===== src/rtl/qbus_if.sv =====
// QBUS slave-side signal bundle between the synchronized bus interface and
// the register sequencer.
interface qbus_if;
    // SYNC frames one bus cycle and carries a valid address. DIN/DOUT request
    // a data transfer and RPLY acknowledges it. The master holds DIN/DOUT
    // until it sees RPLY, and the slave holds RPLY until DIN/DOUT drop.
    logic        bus_sync;
    logic        bus_bs7;
    logic [12:0] bus_addr;
    logic        bus_din;
    logic        bus_dout;
    logic        bus_wtbt;
    logic [15:0] bus_wdata;
    logic        bus_rply;
    logic [15:0] bus_rdata;
    logic        bus_rdata_oe;

    modport master (
        output bus_sync, bus_bs7, bus_addr, bus_din, bus_dout, bus_wtbt, bus_wdata,
        input  bus_rply, bus_rdata, bus_rdata_oe
    );

    modport slave (
        input  bus_sync, bus_bs7, bus_addr, bus_din, bus_dout, bus_wtbt, bus_wdata,
        output bus_rply, bus_rdata, bus_rdata_oe
    );
endinterface


===== src/rtl/qbus_reg_seq.sv =====
// Slave-cycle sequencer for the I/O register mux: latches the I/O-page
// address, qualifies the mux match, and issues single-cycle register strobes.
module qbus_reg_seq #(
    parameter int unsigned MATCH_DLY  = 1,
    parameter int unsigned DATA_SETUP = 2
) (
    input  logic        clk,
    input  logic        reset_n,
    qbus_if.slave       bus,
    output logic [12:0] reg_addr,
    input  logic        reg_addr_match,
    input  logic [15:0] reg_rdata,
    output logic        reg_read,
    output logic        reg_write,
    output logic [15:0] reg_wdata,
    output logic [1:0]  reg_byte_en,
    output logic [3:0]  dbg_state
);

    typedef enum logic [3:0] {
        S_IDLE       = 4'd0,
        S_DECODE     = 4'd1,
        S_SELECTED   = 4'd2,
        S_READ       = 4'd3,
        S_READ_RPLY  = 4'd4,
        S_WSETUP     = 4'd5,
        S_WRITE      = 4'd6,
        S_WRITE_RPLY = 4'd7,
        S_WAIT_SYNC  = 4'd8
    } state_e;

    localparam logic [3:0] MATCH_CNT = 4'(MATCH_DLY);
    localparam logic [3:0] SETUP_CNT = 4'(DATA_SETUP);

    state_e      state_q, state_d;
    logic [3:0]  cnt_q, cnt_d;
    logic [12:0] addr_q, addr_d;
    logic [15:0] rdata_q, rdata_d;
    logic [15:0] wdata_q, wdata_d;
    logic [1:0]  be_q, be_d;
    logic        rply_q, rply_d;
    logic        oe_q, oe_d;
    logic        read_q, read_d;
    logic        write_q, write_d;
    logic [1:0]  be_calc;

    // Byte writes pick the lane from the latched address LSB.
    assign be_calc = !bus.bus_wtbt ? 2'b11 : (addr_q[0] ? 2'b10 : 2'b01);

    always_comb begin
        state_d = state_q;
        cnt_d   = cnt_q;
        addr_d  = addr_q;
        rdata_d = rdata_q;
        wdata_d = wdata_q;
        be_d    = be_q;
        rply_d  = rply_q;
        oe_d    = oe_q;
        read_d  = 1'b0;
        write_d = 1'b0;

        case (state_q)
            S_IDLE: begin
                if (bus.bus_sync) begin
                    if (bus.bus_bs7) begin
                        addr_d  = bus.bus_addr;
                        cnt_d   = MATCH_CNT;
                        state_d = S_DECODE;
                    end else begin
                        state_d = S_WAIT_SYNC;
                    end
                end
            end
            S_DECODE: begin
                if (cnt_q <= 4'd1) begin
                    state_d = reg_addr_match ? S_SELECTED : S_WAIT_SYNC;
                end else begin
                    cnt_d = cnt_q - 4'd1;
                end
            end
            S_SELECTED: begin
                if (bus.bus_din) begin
                    read_d  = 1'b1;
                    state_d = S_READ;
                end else if (bus.bus_dout) begin
                    if (DATA_SETUP == 0) begin
                        write_d = 1'b1;
                        wdata_d = bus.bus_wdata;
                        be_d    = be_calc;
                        state_d = S_WRITE;
                    end else begin
                        cnt_d   = SETUP_CNT;
                        state_d = S_WSETUP;
                    end
                end
            end
            S_READ: begin
                rdata_d = reg_rdata;
                rply_d  = 1'b1;
                oe_d    = 1'b1;
                state_d = S_READ_RPLY;
            end
            S_READ_RPLY: begin
                if (!bus.bus_din) begin
                    rply_d  = 1'b0;
                    oe_d    = 1'b0;
                    state_d = S_SELECTED;
                end
            end
            S_WSETUP: begin
                if (cnt_q <= 4'd1) begin
                    write_d = 1'b1;
                    wdata_d = bus.bus_wdata;
                    be_d    = be_calc;
                    state_d = S_WRITE;
                end else begin
                    cnt_d = cnt_q - 4'd1;
                end
            end
            S_WRITE: begin
                rply_d  = 1'b1;
                state_d = S_WRITE_RPLY;
            end
            S_WRITE_RPLY: begin
                if (!bus.bus_dout) begin
                    rply_d  = 1'b0;
                    state_d = S_SELECTED;
                end
            end
            S_WAIT_SYNC: begin
                state_d = S_WAIT_SYNC;
            end
            default: begin
                state_d = S_IDLE;
            end
        endcase

        // Losing SYNC ends the bus cycle from any state; no new strobe starts.
        if (state_q != S_IDLE && !bus.bus_sync) begin
            state_d = S_IDLE;
            rply_d  = 1'b0;
            oe_d    = 1'b0;
            read_d  = 1'b0;
            write_d = 1'b0;
        end
    end

    always_ff @(posedge clk or negedge reset_n) begin
        if (!reset_n) begin
            state_q <= S_IDLE;
            cnt_q   <= 4'd0;
            addr_q  <= 13'd0;
            rdata_q <= 16'd0;
            wdata_q <= 16'd0;
            be_q    <= 2'b00;
            rply_q  <= 1'b0;
            oe_q    <= 1'b0;
            read_q  <= 1'b0;
            write_q <= 1'b0;
        end else begin
            state_q <= state_d;
            cnt_q   <= cnt_d;
            addr_q  <= addr_d;
            rdata_q <= rdata_d;
            wdata_q <= wdata_d;
            be_q    <= be_d;
            rply_q  <= rply_d;
            oe_q    <= oe_d;
            read_q  <= read_d;
            write_q <= write_d;
        end
    end

    assign bus.bus_rply     = rply_q;
    assign bus.bus_rdata    = rdata_q;
    assign bus.bus_rdata_oe = oe_q;
    assign reg_addr         = addr_q;
    assign reg_read         = read_q;
    assign reg_write        = write_q;
    assign reg_wdata        = wdata_q;
    assign reg_byte_en      = be_q;
    assign dbg_state        = state_q;

endmodule


===== src/flat_wrapper.sv =====
// flat-port wrapper written by rule: the top's interface ports become plain ports
module qbus_reg_seq_flat 
#(
    parameter int unsigned MATCH_DLY  = 1,
    parameter int unsigned DATA_SETUP = 2
)
  (clk, reset_n, reg_addr, reg_addr_match, reg_rdata, reg_read, reg_write, reg_wdata, reg_byte_en, dbg_state, bus_bus_sync, bus_bus_bs7, bus_bus_addr, bus_bus_din, bus_bus_dout, bus_bus_wtbt, bus_bus_wdata, bus_bus_rply, bus_bus_rdata, bus_bus_rdata_oe);
  qbus_if bus_i ();
  input  logic clk;
  input  logic reset_n;
  output logic [12:0] reg_addr;
  input  logic reg_addr_match;
  input  logic [15:0] reg_rdata;
  output logic reg_read;
  output logic reg_write;
  output logic [15:0] reg_wdata;
  output logic [1:0] reg_byte_en;
  output logic [3:0] dbg_state;
  input wire logic [$bits(bus_i.bus_sync)-1:0] bus_bus_sync;
  input wire logic [$bits(bus_i.bus_bs7)-1:0] bus_bus_bs7;
  input wire logic [$bits(bus_i.bus_addr)-1:0] bus_bus_addr;
  input wire logic [$bits(bus_i.bus_din)-1:0] bus_bus_din;
  input wire logic [$bits(bus_i.bus_dout)-1:0] bus_bus_dout;
  input wire logic [$bits(bus_i.bus_wtbt)-1:0] bus_bus_wtbt;
  input wire logic [$bits(bus_i.bus_wdata)-1:0] bus_bus_wdata;
  output wire logic [$bits(bus_i.bus_rply)-1:0] bus_bus_rply;
  output wire logic [$bits(bus_i.bus_rdata)-1:0] bus_bus_rdata;
  output wire logic [$bits(bus_i.bus_rdata_oe)-1:0] bus_bus_rdata_oe;
  assign bus_i.bus_sync = bus_bus_sync;
  assign bus_i.bus_bs7 = bus_bus_bs7;
  assign bus_i.bus_addr = bus_bus_addr;
  assign bus_i.bus_din = bus_bus_din;
  assign bus_i.bus_dout = bus_bus_dout;
  assign bus_i.bus_wtbt = bus_bus_wtbt;
  assign bus_i.bus_wdata = bus_bus_wdata;
  assign bus_bus_rply = bus_i.bus_rply;
  assign bus_bus_rdata = bus_i.bus_rdata;
  assign bus_bus_rdata_oe = bus_i.bus_rdata_oe;
  qbus_reg_seq #(.MATCH_DLY(MATCH_DLY), .DATA_SETUP(DATA_SETUP)) u_core (.clk(clk), .reset_n(reset_n), .bus(bus_i), .reg_addr(reg_addr), .reg_addr_match(reg_addr_match), .reg_rdata(reg_rdata), .reg_read(reg_read), .reg_write(reg_write), .reg_wdata(reg_wdata), .reg_byte_en(reg_byte_en), .dbg_state(dbg_state));
endmodule

===== config.mk =====
export PLATFORM = ihp-sg13g2
export DESIGN_NAME = qbus_reg_seq_flat
export DESIGN_NICKNAME = d
export VERILOG_FILES = /design/src/rtl/qbus_if.sv /design/src/rtl/qbus_reg_seq.sv /design/src/flat_wrapper.sv
export SDC_FILE = /design/constraint.sdc
export NUM_CORES = 1
export LEC_CHECK = 0
export BUFFER_PORTS_ARGS = -buffer_cell sg13g2_buf_2
export CORE_UTILIZATION = 35
export DETAILED_ROUTE_END_ITERATION = 16
export GPL_ROUTABILITY_DRIVEN = 0
export PLACE_DENSITY = 0.64
export SETUP_SLACK_MARGIN = 0.3
export SKIP_CTS_REPAIR_TIMING = 1
export SYNTH_ARGS = -nofsm -noshare
export SYNTH_HDL_FRONTEND = slang
export SYNTH_SLANG_ARGS = --single-unit
export TNS_END_PERCENT = 1

===== constraint.sdc =====
create_clock -name clk -period 2.8 [get_ports clk]
set_input_delay 0.14 -clock clk [delete_from_list [all_inputs] [get_ports clk]]
set_output_delay 0.14 -clock clk [all_outputs]
set_load 0.1 [all_outputs]

===== ihp-sg13g2_excerpts/config.mk =====
# Excerpt of ihp-sg13g2/config.mk
# A value set with ?= is a default, which the design's own settings replace.
export DONT_USE_CELLS += \
sg13g2_lgcp_1 \
sg13g2_sighold \
sg13g2_slgcp_1 \
sg13g2_dfrbp_2
export MIN_ROUTING_LAYER    ?= Metal2
export MAX_ROUTING_LAYER    ?= Metal5

===== ihp-sg13g2_excerpts/tech.lef =====
# Excerpt of ihp-sg13g2/lef/sg13g2_tech.lef
LAYER Metal2
  TYPE ROUTING ;
  DIRECTION VERTICAL ;
  PITCH 0.48 ;
  WIDTH 0.20 ;
END Metal2
LAYER Metal3
  TYPE ROUTING ;
  DIRECTION HORIZONTAL ;
  PITCH 0.42 ;
  WIDTH 0.20 ;
END Metal3
LAYER Metal4
  TYPE ROUTING ;
  DIRECTION VERTICAL ;
  PITCH 0.48 ;
  WIDTH 0.20 ;
END Metal4
LAYER Metal5
  TYPE ROUTING ;
  DIRECTION HORIZONTAL ;
  PITCH 0.42 ;
  WIDTH 0.20 ;
END Metal5
# Excerpt of ihp-sg13g2/lef/sg13g2_stdcell.lef
SITE CoreSite
  CLASS CORE ;
  SIZE 0.48 BY 3.78 ;
END CoreSite

===== ihp-sg13g2_excerpts/setRC.tcl =====
# Excerpt of ihp-sg13g2/setRC.tcl
# kohm/um and pF/um, for estimates until the routed wires are extracted.
set_layer_rc -layer Metal2 -resistance 2.53519E-03 -capacitance 1.69121E-04
set_layer_rc -layer Metal3 -resistance 1.54329E-03 -capacitance 1.82832E-04
set_layer_rc -layer Metal4 -resistance 6.31424E-04 -capacitance 1.66454E-04
set_layer_rc -layer Metal5 -resistance 6.84051E-04 -capacitance 8.57431E-05
set_wire_rc -signal -resistance 2.07259E-03 -capacitance 1.73072E-04
set_wire_rc -clock -resistance 2.48603E-03 -capacitance 1.44812E-04

===== ihp-sg13g2_excerpts/cells.lib =====
/* Excerpt of the cell library that the flow read, with its values unchanged. Cells: for some kinds
   of gate, the type with the most instances after synthesis of the first run. It also covers part
   of the worst setup path after layout of the first run. Some of that path's arcs have their delay
   table, in full. Of an arc's conditions, only those that set its delay on the path are kept. Other
   cells, attributes and tables are omitted. */
/* ihp-sg13g2/lib/sg13g2_stdcell_typ_1p20V_25C.lib */
library (sg13g2_stdcell_typ_1p20V_25C) {
  delay_model : table_lookup;
  capacitive_load_unit (1,pf);
  leakage_power_unit : "1pW";
  time_unit : "1ns";
  voltage_unit : "1V";
  nom_temperature : 25;
  nom_voltage : 1.2;
  operating_conditions (sg13g2_stdcell_typ_1p20V_25C) {
    process : 1;
    temperature : 25;
    voltage : 1.2;
  }
  lu_table_template (TIMING_DELAY_7x7ds1) {
    variable_1 : input_net_transition;
    variable_2 : total_output_net_capacitance;
  }
  cell (sg13g2_buf_1) {
    area : 7.2576;
    pin (X) {
      direction : "output";
      function : "A";
      timing () {
        related_pin : "A";
        timing_sense : positive_unate;
        timing_type : combinational;
        cell_rise (TIMING_DELAY_7x7ds1) {
          index_1 ("0.0186, 0.0966, 0.174, 0.3294, 0.6408, 1.263, 2.5074");
          index_2 ("0.001, 0.0234, 0.039, 0.0648, 0.108, 0.18, 0.3");
          values ( \
            "0.0497009, 0.115315, 0.158891, 0.230819, 0.350969, 0.551218, 0.884669", \
            "0.0829743, 0.149228, 0.192875, 0.26469, 0.385024, 0.585176, 0.91895", \
            "0.103788, 0.170779, 0.214343, 0.286279, 0.406452, 0.606907, 0.940268", \
            "0.132908, 0.202704, 0.246186, 0.317797, 0.437829, 0.63809, 0.971759", \
            "0.172056, 0.249008, 0.292117, 0.363637, 0.483223, 0.683356, 1.01661", \
            "0.224761, 0.315172, 0.358203, 0.429152, 0.5489, 0.747993, 1.08054", \
            "0.295565, 0.406667, 0.45348, 0.525325, 0.64542, 0.845755, 1.1786" \
          );
        }
      }
    }
    pin (A) {
      direction : "input";
      capacitance : 0.00226339;
    }
  }
  cell (sg13g2_dfrbpq_1) {
    area : 48.9888;
    cell_leakage_power : 510.516;
    pin (Q) {
      direction : "output";
      function : "IQ";
    }
    pin (CLK) {
      direction : "input";
      capacitance : 0.00276968;
    }
    pin (D) {
      direction : "input";
      capacitance : 0.00141962;
    }
    pin (RESET_B) {
      direction : "input";
      capacitance : 0.00508666;
    }
    ff (IQ,IQN) {
      clear : "RESET_B'";
      clocked_on : "CLK";
      next_state : "D";
    }
  }
  cell (sg13g2_mux2_1) {
    area : 18.144;
    cell_leakage_power : 246.339;
    pin (X) {
      direction : "output";
      function : "(!S*A0)+(S*A1)";
      timing () {
        related_pin : "S";
        timing_sense : negative_unate;
        timing_type : combinational;
        when : "(A0 * !A1)";
        cell_rise (TIMING_DELAY_7x7ds1) {
          index_1 ("0.0186, 0.0966, 0.174, 0.3294, 0.6408, 1.263, 2.5074");
          index_2 ("0.001, 0.0234, 0.039, 0.0648, 0.108, 0.18, 0.3");
          values ( \
            "0.115562, 0.184804, 0.228487, 0.300162, 0.420002, 0.619189, 0.950864", \
            "0.148863, 0.218209, 0.261906, 0.333675, 0.453421, 0.652689, 0.984593", \
            "0.169573, 0.238893, 0.282511, 0.354227, 0.473924, 0.673092, 1.00505", \
            "0.198968, 0.268352, 0.312032, 0.383808, 0.503451, 0.702602, 1.03451", \
            "0.239616, 0.309238, 0.352924, 0.424786, 0.544443, 0.743686, 1.07545", \
            "0.291374, 0.361519, 0.405289, 0.477068, 0.596893, 0.796155, 1.12786", \
            "0.354329, 0.426147, 0.46997, 0.541779, 0.661602, 0.861093, 1.19323" \
          );
        }
      }
    }
    pin (A0) {
      direction : "input";
      capacitance : 0.00278055;
    }
    pin (A1) {
      direction : "input";
      capacitance : 0.00288461;
    }
    pin (S) {
      direction : "input";
      capacitance : 0.00505031;
    }
  }
  cell (sg13g2_o21ai_1) {
    area : 9.072;
    cell_leakage_power : 126.64;
    pin (Y) {
      direction : "output";
      function : "!((A1+A2)*B1)";
    }
    pin (A1) {
      direction : "input";
      capacitance : 0.00337155;
    }
    pin (A2) {
      direction : "input";
      capacitance : 0.0033406;
    }
    pin (B1) {
      direction : "input";
      capacitance : 0.00320963;
    }
  }
}

Cells and area after synthesis of the first run, for the excerpt's cell types
Instances and area: dfrbpq_1 (number 59, total area 2890.3 um^2); mux2_1 (number 46, total area 834.6 um^2); o21ai_1 (number 14, total area 127.0 um^2); buf_1 (number 2, total area 14.5 um^2); other types (23) (number 84, total area 860.0 um^2); all cells (number 205, total area 4726.5 um^2).

Cell delays on the worst setup path of the routed design of the first run
Extracted parasitics: loads include the wires, and delays are computed at the effective capacitance, not at the whole load.

Kind: reg-to-reg. Launch clock arrival: 0.3238 ns.

Arc by arc: dfrbpq_1 (pins CLK -> Q, edges rise -> rise, wire delay to the input 0.0000 ns, input slew 0.0313 ns, load 0.0228 pF, arc delay 0.2258 ns); buf_1 (pins A -> X, edges rise -> rise, wire delay to the input 0.0001 ns, input slew 0.0990 ns, load 0.0363 pF, arc delay 0.1860 ns); inv_4 (pins A -> Y, edges rise -> fall, wire delay to the input 0.0002 ns, input slew 0.1535 ns, load 0.0287 pF, arc delay 0.0690 ns); nor2_2 (pins A -> Y, edges fall -> rise, wire delay to the input 0.0005 ns, input slew 0.0494 ns, load 0.0195 pF, arc delay 0.1062 ns); nand3_1 (pins C -> Y, edges rise -> fall, wire delay to the input 0.0001 ns, input slew 0.1049 ns, load 0.0350 pF, arc delay 0.2958 ns); buf_1 (pins A -> X, edges fall -> fall, wire delay to the input 0.0009 ns, input slew 0.3138 ns, load 0.0550 pF, arc delay 0.2613 ns); mux2_1 (pins S -> X, edges fall -> rise, wire delay to the input 0.0008 ns, input slew 0.1759 ns, load 0.0068 pF, arc delay 0.1880 ns).

Arrival: 1.6586 ns. Data required time: 3.0057 ns. Path slack: 1.3471 ns.

==> flow_summary.ini, run 1 <==
[routing]
route.metal3.wl_um = 4800
drc_errors = 0
wl_metal4_um = 111
routed_wl_um = 10500
top_layer = Metal4
first_iter_violations = 108
vias = 2131
drtAntennaViolNets = 0
wl_metal2_um = 5620
vias_per_cell = 5.49
wl_per_cell_um = 27.1
drt_first_pass_iters = 4

[floorplanning]
core_area_sq_mm = 0.0131
die_y_um = 151
start_util_pct = 36.0
taps = 0
dieWidth_um = 151
dieArea_sq_mm = 0.0229
rows = 30
boundaryPins = 108

[cells_and_area]
multi_input_area_sq_mm = 0.00163
areaGrowthSynthToFinish_pct = 44.1
regArea_sq_mm = 0.00289
final_cells = 388
nFillCells = 712
drive_gt1_share_pct = 33.0
nets = 438
antenna_cells = 0

[worst_setup_path]
cp.required_ps = 3010
cp_common_cell = buf_1
arrival_ps = 1660
path_delay_family = buffers and inverters
critPathBufInv = 3
path_cells = buf_1 > inv_4 > nor2_2 > nand3_1 > buf_1 > mux2_1
slowest_stage = nand3_1
critPathKind = reg2reg
cpPeakStageDelay_ps = 300
critPathMaxFanout = 8
critPathLaunchType = register
crit_path_end_kind = register

[clocking]
insertion_delay_ps = 320
clkSinkCount = 59
cts_root_buffer = buf_4
cts_tree = done
numCtsBuffers = 17
path_clk_slew_ps = 30
cts_max_level = 4
clock_path_buffers = 2

[global_routing]
grt_max_degree = 17
grt_pass1_vias = 2126
grt_overflow = 0
grt_pass1_wl_um = 14800
antenna_found_initial = 0
track_usage_pct = 5.83

[logic_synthesis]
yosysMostFrequentCell = dfrbpq_1
yosysUniqueCellTypes = 27
synth-seq-cells = 59
postSynthCellCount = 205
synth_area_leaders = dfrbpq_1 (61%), mux2_1 (18%), o21ai_1 (2.7%), a21oi_1 (2.1%), buf_8 (2.0%)
yosysTopAreaCellShare_pct = 61.2
avgSynthCellArea_sq_um = 23.1
synth-main-ff-cell = dfrbpq_1
ys_warn_count = 1
syn_nets = 258
synth_common_cells = dfrbpq_1 (59), mux2_1 (46), o21ai_1 (14)
yosys.area.top_type = dfrbpq_1
seq_area_frac_synth_pct = 61.2
netlist_area_sq_mm = 0.00473

[sta]
slew_violations = 0
tns_ps = 0
skew_ps = 2.97
slew-limit-headroom_pct = 87.5
post-route-min-period_ps = 1450
drv_fanout = 1
period_share_pct = 51.9
hold_viol_final = 0
worst_pin_slew_ps = 314
fmax_mhz = 688
rsz0062_at_grt = false
setup_viol = 0

[placed_design]
hpwlAfterDp_um = 7680
io_buffers = 107
place_inst = 323

[status]
violations = fanout limit
status = finished, violations left

[power]
ir_drop_mv = 5.03
power.density_mw_per_mm2 = 423
p_leak_nw = 451

[worst_hold_path]
min_path_type = in2reg

[run]
max_cap_viol_count = 0
## routing by layer
layer,up-vias,GRT usage [%]
Metal5,-,0
Metal4,0,0
Metal3,30,9.83
Metal2,959,14.0
Metal1,1142,-
## sequential cells by signal, summed over array words and instances (netlist names)
name	cells
u_core.bus.bus_rdata	16
u_core.reg_wdata	16
u_core.reg_addr	13
u_core.cnt_q	4
u_core.dbg_state	4
u_core.reg_byte_en	2
u_core.bus.bus_rdata_oe	1
u_core.bus.bus_rply	1
u_core.reg_read	1
u_core.reg_write	1
## through the flow
| step | setup WS, ps | hold WS (ps) | area, sq um | utilization (%) | total power (W) |
|---|---|---|---|---|---|
| after global routing | 1190 | 5.38 | 6810 | 51.9 | 0.00298 |
| after detailed placement | 1330 | 269 | 5690 | 43.4 | 0.00218 |
| after floorplan | 1390 | 237 | 4730 | - | 0.00200 |
| after global placement | 1430 | 265 | 5690 | 43.4 | 0.00217 |
| final | 1350 | 27.7 | 6810 | 51.9 | 0.00288 |
| after CTS | 1310 | -13.5 | 6110 | 46.6 | 0.00286 |
## kinds of logic after synthesis
family,count (synthesis),synth area share [%]
flip-flops,59,61.2
AO/OA/AOI/OAI,32,6.79
multiplexers,46,17.7
AND/OR/NAND/NOR,51,10.1
buffers and inverters,17,4.30
## area by class of cell
cell class / instances / share of cell area (%)
multi-input combinational: 129 / 24.0
clock inverter: 5 / 0.399
inverter: 6 / 0.559
clock buffer: 17 / 5.75
sequential: 59 / 42.4
timing repair buffer: 172 / 26.9
## power breakdown
part | internal, W | switching (W)
Clock | 0.000434 | 0.000239
Sequential | 0.00133 | 0.0000545
Combinational | 0.000221 | 0.000604
## placed cells by master, fill, tap and decap left out, drive strengths merged
master,count
buf,146
or3,2
a221oi,3
nand2,5
and4,1
inv,11
dlygate4sd3,43
nor3,6
o21ai,14
nor2,13
a21o,4
and3,1
nor2b,2
or2,3
nor4,3
dfrbpq,59
nand3,7
nand2b,5
a21oi,11
mux2,46
nand3b,2
and2,1
## path summary, 6_finish.rpt
kind                                                 startpoint                              endpoint  slack (ps)  cells after the start
worst max-delay path            u_core.dbg_state[2]$_DFFE_PN0P_      u_core.reg_wdata[14]$_DFFE_PN0P_        1350                      6
worst min-delay path                          bus_bus_wdata[14]      u_core.reg_wdata[14]$_DFFE_PN0P_          30                      2
worst max register to register  u_core.dbg_state[2]$_DFFE_PN0P_      u_core.reg_wdata[14]$_DFFE_PN0P_        1350                      6
worst min register to register      u_core.cnt_q[3]$_DFFE_PN0P_           u_core.cnt_q[3]$_DFFE_PN0P_         270                      2
max in group asynchronous                               reset_n        u_core.reg_addr[6]$_DFFE_PN0P_        2020                      4
min in group asynchronous                               reset_n  u_core.bus.bus_rdata[15]$_DFFE_PN0P_          40                      1
(Power assumes the default switching activity.)
==> run 2, diff against run 1 <==
PLACE_DENSITY = 0.67   (was 0.64)
clock period = 1.3 ns   (was 2.8 ns; I/O delays follow)
==> run 2 against run 1 <==
The flow still finishes with violations (fanout limit). Cell count up 10%. Wire length up 8.2%. Core utilization increased by 3.7 points. Clock power increased by 130%. Total power increased by 120%. Sequential power up 120%. Die area stayed put. Non-clock buffer count is 29 higher.
==> flow_summary.ini, run 2 (synthesis gave the netlist of run 1 again) <==
[clocking]
cts_root_buffer = buf_4
numCtsBuffers = 17
insertion_delay_ps = 330
clock_path_buffers = 2
cts_tree = done
path_clk_slew_ps = 30
cts_max_level = 4
clkSinkCount = 59

[worst_setup_path]
slowest_stage = dfrbpq_2
reg2reg_depth = 6
startpoint = u_core.dbg_state[1]$_DFFE_PN0P_
crit_end = u_core.dbg_state[1]$_DFFE_PN0P_
crit_path_end_kind = register
cp.required_ps = 1480
critPathKind = reg2reg
critPathMaxFanout = 7
arrival_ps = 1230
crit-reg2reg-launch = u_core.dbg_state[1]$_DFFE_PN0P_
critPathLaunchType = register
path_cells = buf_2 > nand2b_1 > nor3_2 > a221oi_1 > nand2b_2 > a221oi_1
reg2reg_slack_ps = 250
r2r_end = u_core.dbg_state[1]$_DFFE_PN0P_
cp_common_cell = a221oi_1
cpPeakStageDelay_ps = 220

[placed_design]
hpwlAfterDp_um = 8160
place_inst = 330
io_buffers = 107

[global_routing]
grt_max_degree = 17
track_usage_pct = 6.25
grt_pass1_vias = 2244
grt_pass1_wl_um = 15700
antenna_found_initial = 0
grt_overflow = 0

[routing]
vias_per_cell = 5.39
drtAntennaViolNets = 0
drc_errors = 0
vias = 2302
routed_wl_um = 11400
route.metal3.wl_um = 4780
wl_metal2_um = 6400
first_iter_violations = 159
wl_per_cell_um = 26.7
drt_first_pass_iters = 4
wl_metal4_um = 221

[sta]
period_share_pct = 80.6
holdWs_ps = 32.9
slew-limit-headroom_pct = 89.8
post-route-min-period_ps = 1050
slew_violations = 0
worst_pin_slew_ps = 256
tns_ps = 0
skew_ps = 6.21
rsz0062_at_grt = true
setup_viol = 0
hold_viol_final = 0
fmax_mhz = 955
drv_fanout = 1

[floorplanning]
dieWidth_um = 151
taps = 0
dieArea_sq_mm = 0.0229
start_util_pct = 36.0
die_y_um = 151
core_area_sq_mm = 0.0131
rows = 30
boundaryPins = 108

[power]
p_int_w = 0.00440
share_comb_of_total_power_pct = 28.6
p_sw_w = 0.00200
p_seq_share_pct = 46.8
p_leak_nw = 429
p_clk_share_pct = 24.6
power.density_mw_per_mm2 = 876
swShare_pct = 31.3
ir_drop_mv = 9.80

[cells_and_area]
regArea_sq_mm = 0.00290
final_cells = 427
layout_commonest_cell = buf_2
final_cell_mix = buf_2 (114), dfrbpq_1 (55), dlygate4sd3_1 (49)
nFillCells = 693
nets = 467
drive_gt1_share_pct = 36.8
multi_input_area_sq_mm = 0.00167
areaGrowthSynthToFinish_pct = 54.5
antenna_cells = 0

[run]
max_cap_viol_count = 0

[status]
status = finished, violations left
violations = fanout limit

[worst_hold_path]
min_path_type = in2reg
## run 2: cell type report
cell class / instances / area share (%)
multi-input combinational: 129 / 22.9
clock inverter: 5 / 0.373
timing repair buffer: 201 / 30.1
clock buffer: 27 / 6.36
sequential: 59 / 39.7
inverter: 6 / 0.547
## run 2: stage by stage
step           util, %  cell area [sq um]  setup slack [ps]  total power (W)
3_5_place_dp      44.1               5780               111          0.00472
2_1_floorplan        -               4750               115          0.00430
4_1_cts           47.8               6270              96.6          0.00631
6_report          55.7               7300               252          0.00640
3_3_place_gp      44.1               5780              98.6          0.00470
5_1_grt           55.7               7300               210          0.00663
## run 2: power groups by stage
| stage | logic (W) | registers, W | clock network, W |
|---|---|---|---|
| 2_1_floorplan | 0.000324 | 0.00398 | 0 |
| 3_3_place_gp | 0.00169 | 0.00300 | 0 |
| 3_5_place_dp | 0.00170 | 0.00301 | 0 |
| 4_1_cts | 0.00171 | 0.00299 | 0.00161 |
| 5_1_grt | 0.00190 | 0.00303 | 0.00170 |
| 6_report | 0.00183 | 0.00300 | 0.00158 |
## run 2: per-layer routing
metal	track usage (%)	part of all wire, %
Metal2	15.7	56
Metal3	9.95	42
Metal4	0	1.9
Metal5	0	0
## run 2: worst min-delay path by stage
stage	depth (start not counted)	slack (ps)	endpoint	start
after floorplan	0	160	u_core.bus.bus_rdata[0]$_DFFE_PN0P_	reset_n
after global placement	2	250	u_core.bus.bus_rdata[3]$_DFFE_PN0P_	reg_rdata[3]
after detailed placement	2	250	u_core.bus.bus_rdata[1]$_DFFE_PN0P_	reg_rdata[1]
after CTS	2	-90	u_core.bus.bus_rdata[12]$_DFFE_PN0P_	reg_rdata[12]
after global routing	4	10	u_core.dbg_state[3]$_DFFE_PN0P_	reg_addr_match
final	4	30	u_core.dbg_state[3]$_DFFE_PN0P_	reg_addr_match
## run 2: critical path: cells and delay by family, from the launching register on
| family | cells | cell delay [ps] |
|---|---|---|
| AOI/OAI and AO/OA | 2 | 210 |
| DFF | 1 | 220 |
| buffers and inverters | 1 | 100 |
| and+or+nand+nor | 3 | 400 |
==> run 3, diff against run 2 <==
PLACE_DENSITY = 0.64   (was 0.67)
clock period = 0.99 ns   (was 1.3 ns; I/O delays follow)
==> run 3 against run 2 <==
The run ends with hold timing, fanout limit, setup timing unresolved. Sequential share of layout area is 0.69 points lower. Clock skew is 2.2 ps lower. Critical path depth stayed put. Sequential power is 30% higher. Combinational power is 33% higher. Via count is 2.6% lower. Non-clock buffer count is 3 higher. Critical endpoint is now u_core.dbg_state[0]$_DFFE_PN0P_.
==> flow_summary.ini, run 3 (synthesis gave the netlist of run 1 again) <==
[status]
status = finished, violations left
violations = hold timing, fanout limit, setup timing

[worst_setup_path]
critPathKind = reg2reg
reg2reg_slack_ps = -50
r2r_end = u_core.dbg_state[0]$_DFFE_PN0P_
crit_path_end_kind = register
arrival_ps = 1250
reg2reg_depth = 6
crit-reg2reg-launch = u_core.dbg_state[1]$_DFFE_PN0P_
critPathLaunchType = register
cp.required_ps = 1200
critPathMaxFanout = 8

[power]
p_leak_nw = 431
swShare_pct = 31.0
p_clk_share_pct = 24.4
ir_drop_mv = 13.0
share_comb_of_total_power_pct = 29.1
p_int_w = 0.00579
p_sw_w = 0.00261
power.density_mw_per_mm2 = 1130
p_seq_share_pct = 46.5

[routing]
drt_first_pass_iters = 4
wl_metal2_um = 5990
routed_wl_um = 11500
wl_per_cell_um = 26.9
wl_metal4_um = 96
drtAntennaViolNets = 0
vias = 2243
drc_errors = 0
route.metal3.wl_um = 5460
vias_per_cell = 5.23
first_iter_violations = 74

[worst_hold_path]
whs_path_depth = 2
min-delay-start = bus_bus_din
hold-path-endpoint = u_core.reg_read$_DFF_PN0_
min_path_type = in2reg

[floorplanning]
start_util_pct = 36.0
dieWidth_um = 151
taps = 0
dieArea_sq_mm = 0.0229
core_area_sq_mm = 0.0131
rows = 30
boundaryPins = 108
die_y_um = 151

[global_routing]
grt_pass1_vias = 2306
track_usage_pct = 6.26
grt_overflow = 0
grt_max_degree = 17
grt_pass1_wl_um = 15900
antenna_found_initial = 0

[clocking]
insertion_delay_ps = 330
cts_tree = done
cts_max_level = 4
clkSinkCount = 59
clock_path_buffers = 2
path_clk_slew_ps = 30
numCtsBuffers = 17
cts_root_buffer = buf_4

[sta]
slew_violations = 0
worst_pin_slew_ps = 250
holdWs_ps = -52.4
slew-limit-headroom_pct = 90.0
hold_viol_final = 1
drv_fanout = 1
skew_ps = 3.99
fmax_mhz = 961
setup_viol = 2
period_share_pct = 105
setup_ws_ps = -50.3
post-route-min-period_ps = 1040
rsz0062_at_grt = true

[placed_design]
place_inst = 347
hpwlAfterDp_um = 8260
io_buffers = 107

[run]
max_cap_viol_count = 0

[cells_and_area]
nets = 470
layout_commonest_cell = buf_2
final_cell_mix = buf_2 (113), dfrbpq_1 (55), dlygate4sd3_1 (50)
fin_util_pct = 56.6
drive_gt1_share_pct = 36.6
areaGrowthSynthToFinish_pct = 57.2
antenna_cells = 0
final_cells = 429
-- run 3: layout make-up --
class	instances	area, sq um
timing repair buffer	204	2350
multi-input combinational	129	1650
clock buffer	26	457
sequential	59	2900
fill	656	5690
inverter	6	39.9
clock inverter	5	27.2
-- run 3: how the worst max path moves through the flow --
stage	from	cells after the start	slack, ps	end
floorplan	u_core.dbg_state[0]$_DFFE_PN0P_	4	-190	u_core.reg_addr[10]$_DFFE_PN0P_
global placement	u_core.dbg_state[0]$_DFFE_PN0P_	5	-5	u_core.dbg_state[0]$_DFFE_PN0P_
detailed placement	u_core.dbg_state[1]$_DFFE_PN0P_	6	-30	u_core.dbg_state[0]$_DFFE_PN0P_
CTS	u_core.dbg_state[2]$_DFFE_PN0P_	2	-40	dbg_state[2]
global route	u_core.dbg_state[1]$_DFFE_PN0P_	6	-110	u_core.dbg_state[0]$_DFFE_PN0P_
finish	u_core.dbg_state[1]$_DFFE_PN0P_	6	-50	u_core.dbg_state[0]$_DFFE_PN0P_
-- run 3: per-layer routing --
layer	share of wire, %	up-vias	global-route usage, %
Metal1	-	1210	-
Metal5	0.043	-	0
Metal3	47	19	11.4
Metal2	52	1012	13.9
Metal4	0.83	2	0
-- run 3: critical path: stages (launching register included) --
cell and delay (ps):
dfrbpq_2 210, buf_2 90, nand3_1 40, o21ai_1 60, a221oi_1 210, nand2b_2 150, mux2_1 150
-- run 3: power groups by stage --
| stage | Clock, W | Sequential [W] | Combinational [W] |
|---|---|---|---|
| after floorplan | 0 | 0.00522 | 0.000425 |
| after global placement | 0 | 0.00393 | 0.00229 |
| after global routing | 0.00223 | 0.00395 | 0.00255 |
| after CTS | 0.00209 | 0.00391 | 0.00231 |
| final | 0.00205 | 0.00391 | 0.00244 |
| after detailed placement | 0 | 0.00394 | 0.00230 |
-- run 3: metrics by stage --
step                      power, W  setup WS, ps  cell area [sq um]  hold slack (ps)  setup TNS (ps)
after detailed placement   0.00624         -26.5               6020              240           -26.5
after global placement     0.00622         -5.42               6020              238           -5.42
final                      0.00840         -50.3               7430            -52.4           -63.8
after floorplan            0.00565          -195               4750              147           -7820
after CTS                  0.00831         -44.4               6510             -104           -87.3
after global routing       0.00873          -112               7430            -72.1           -1670
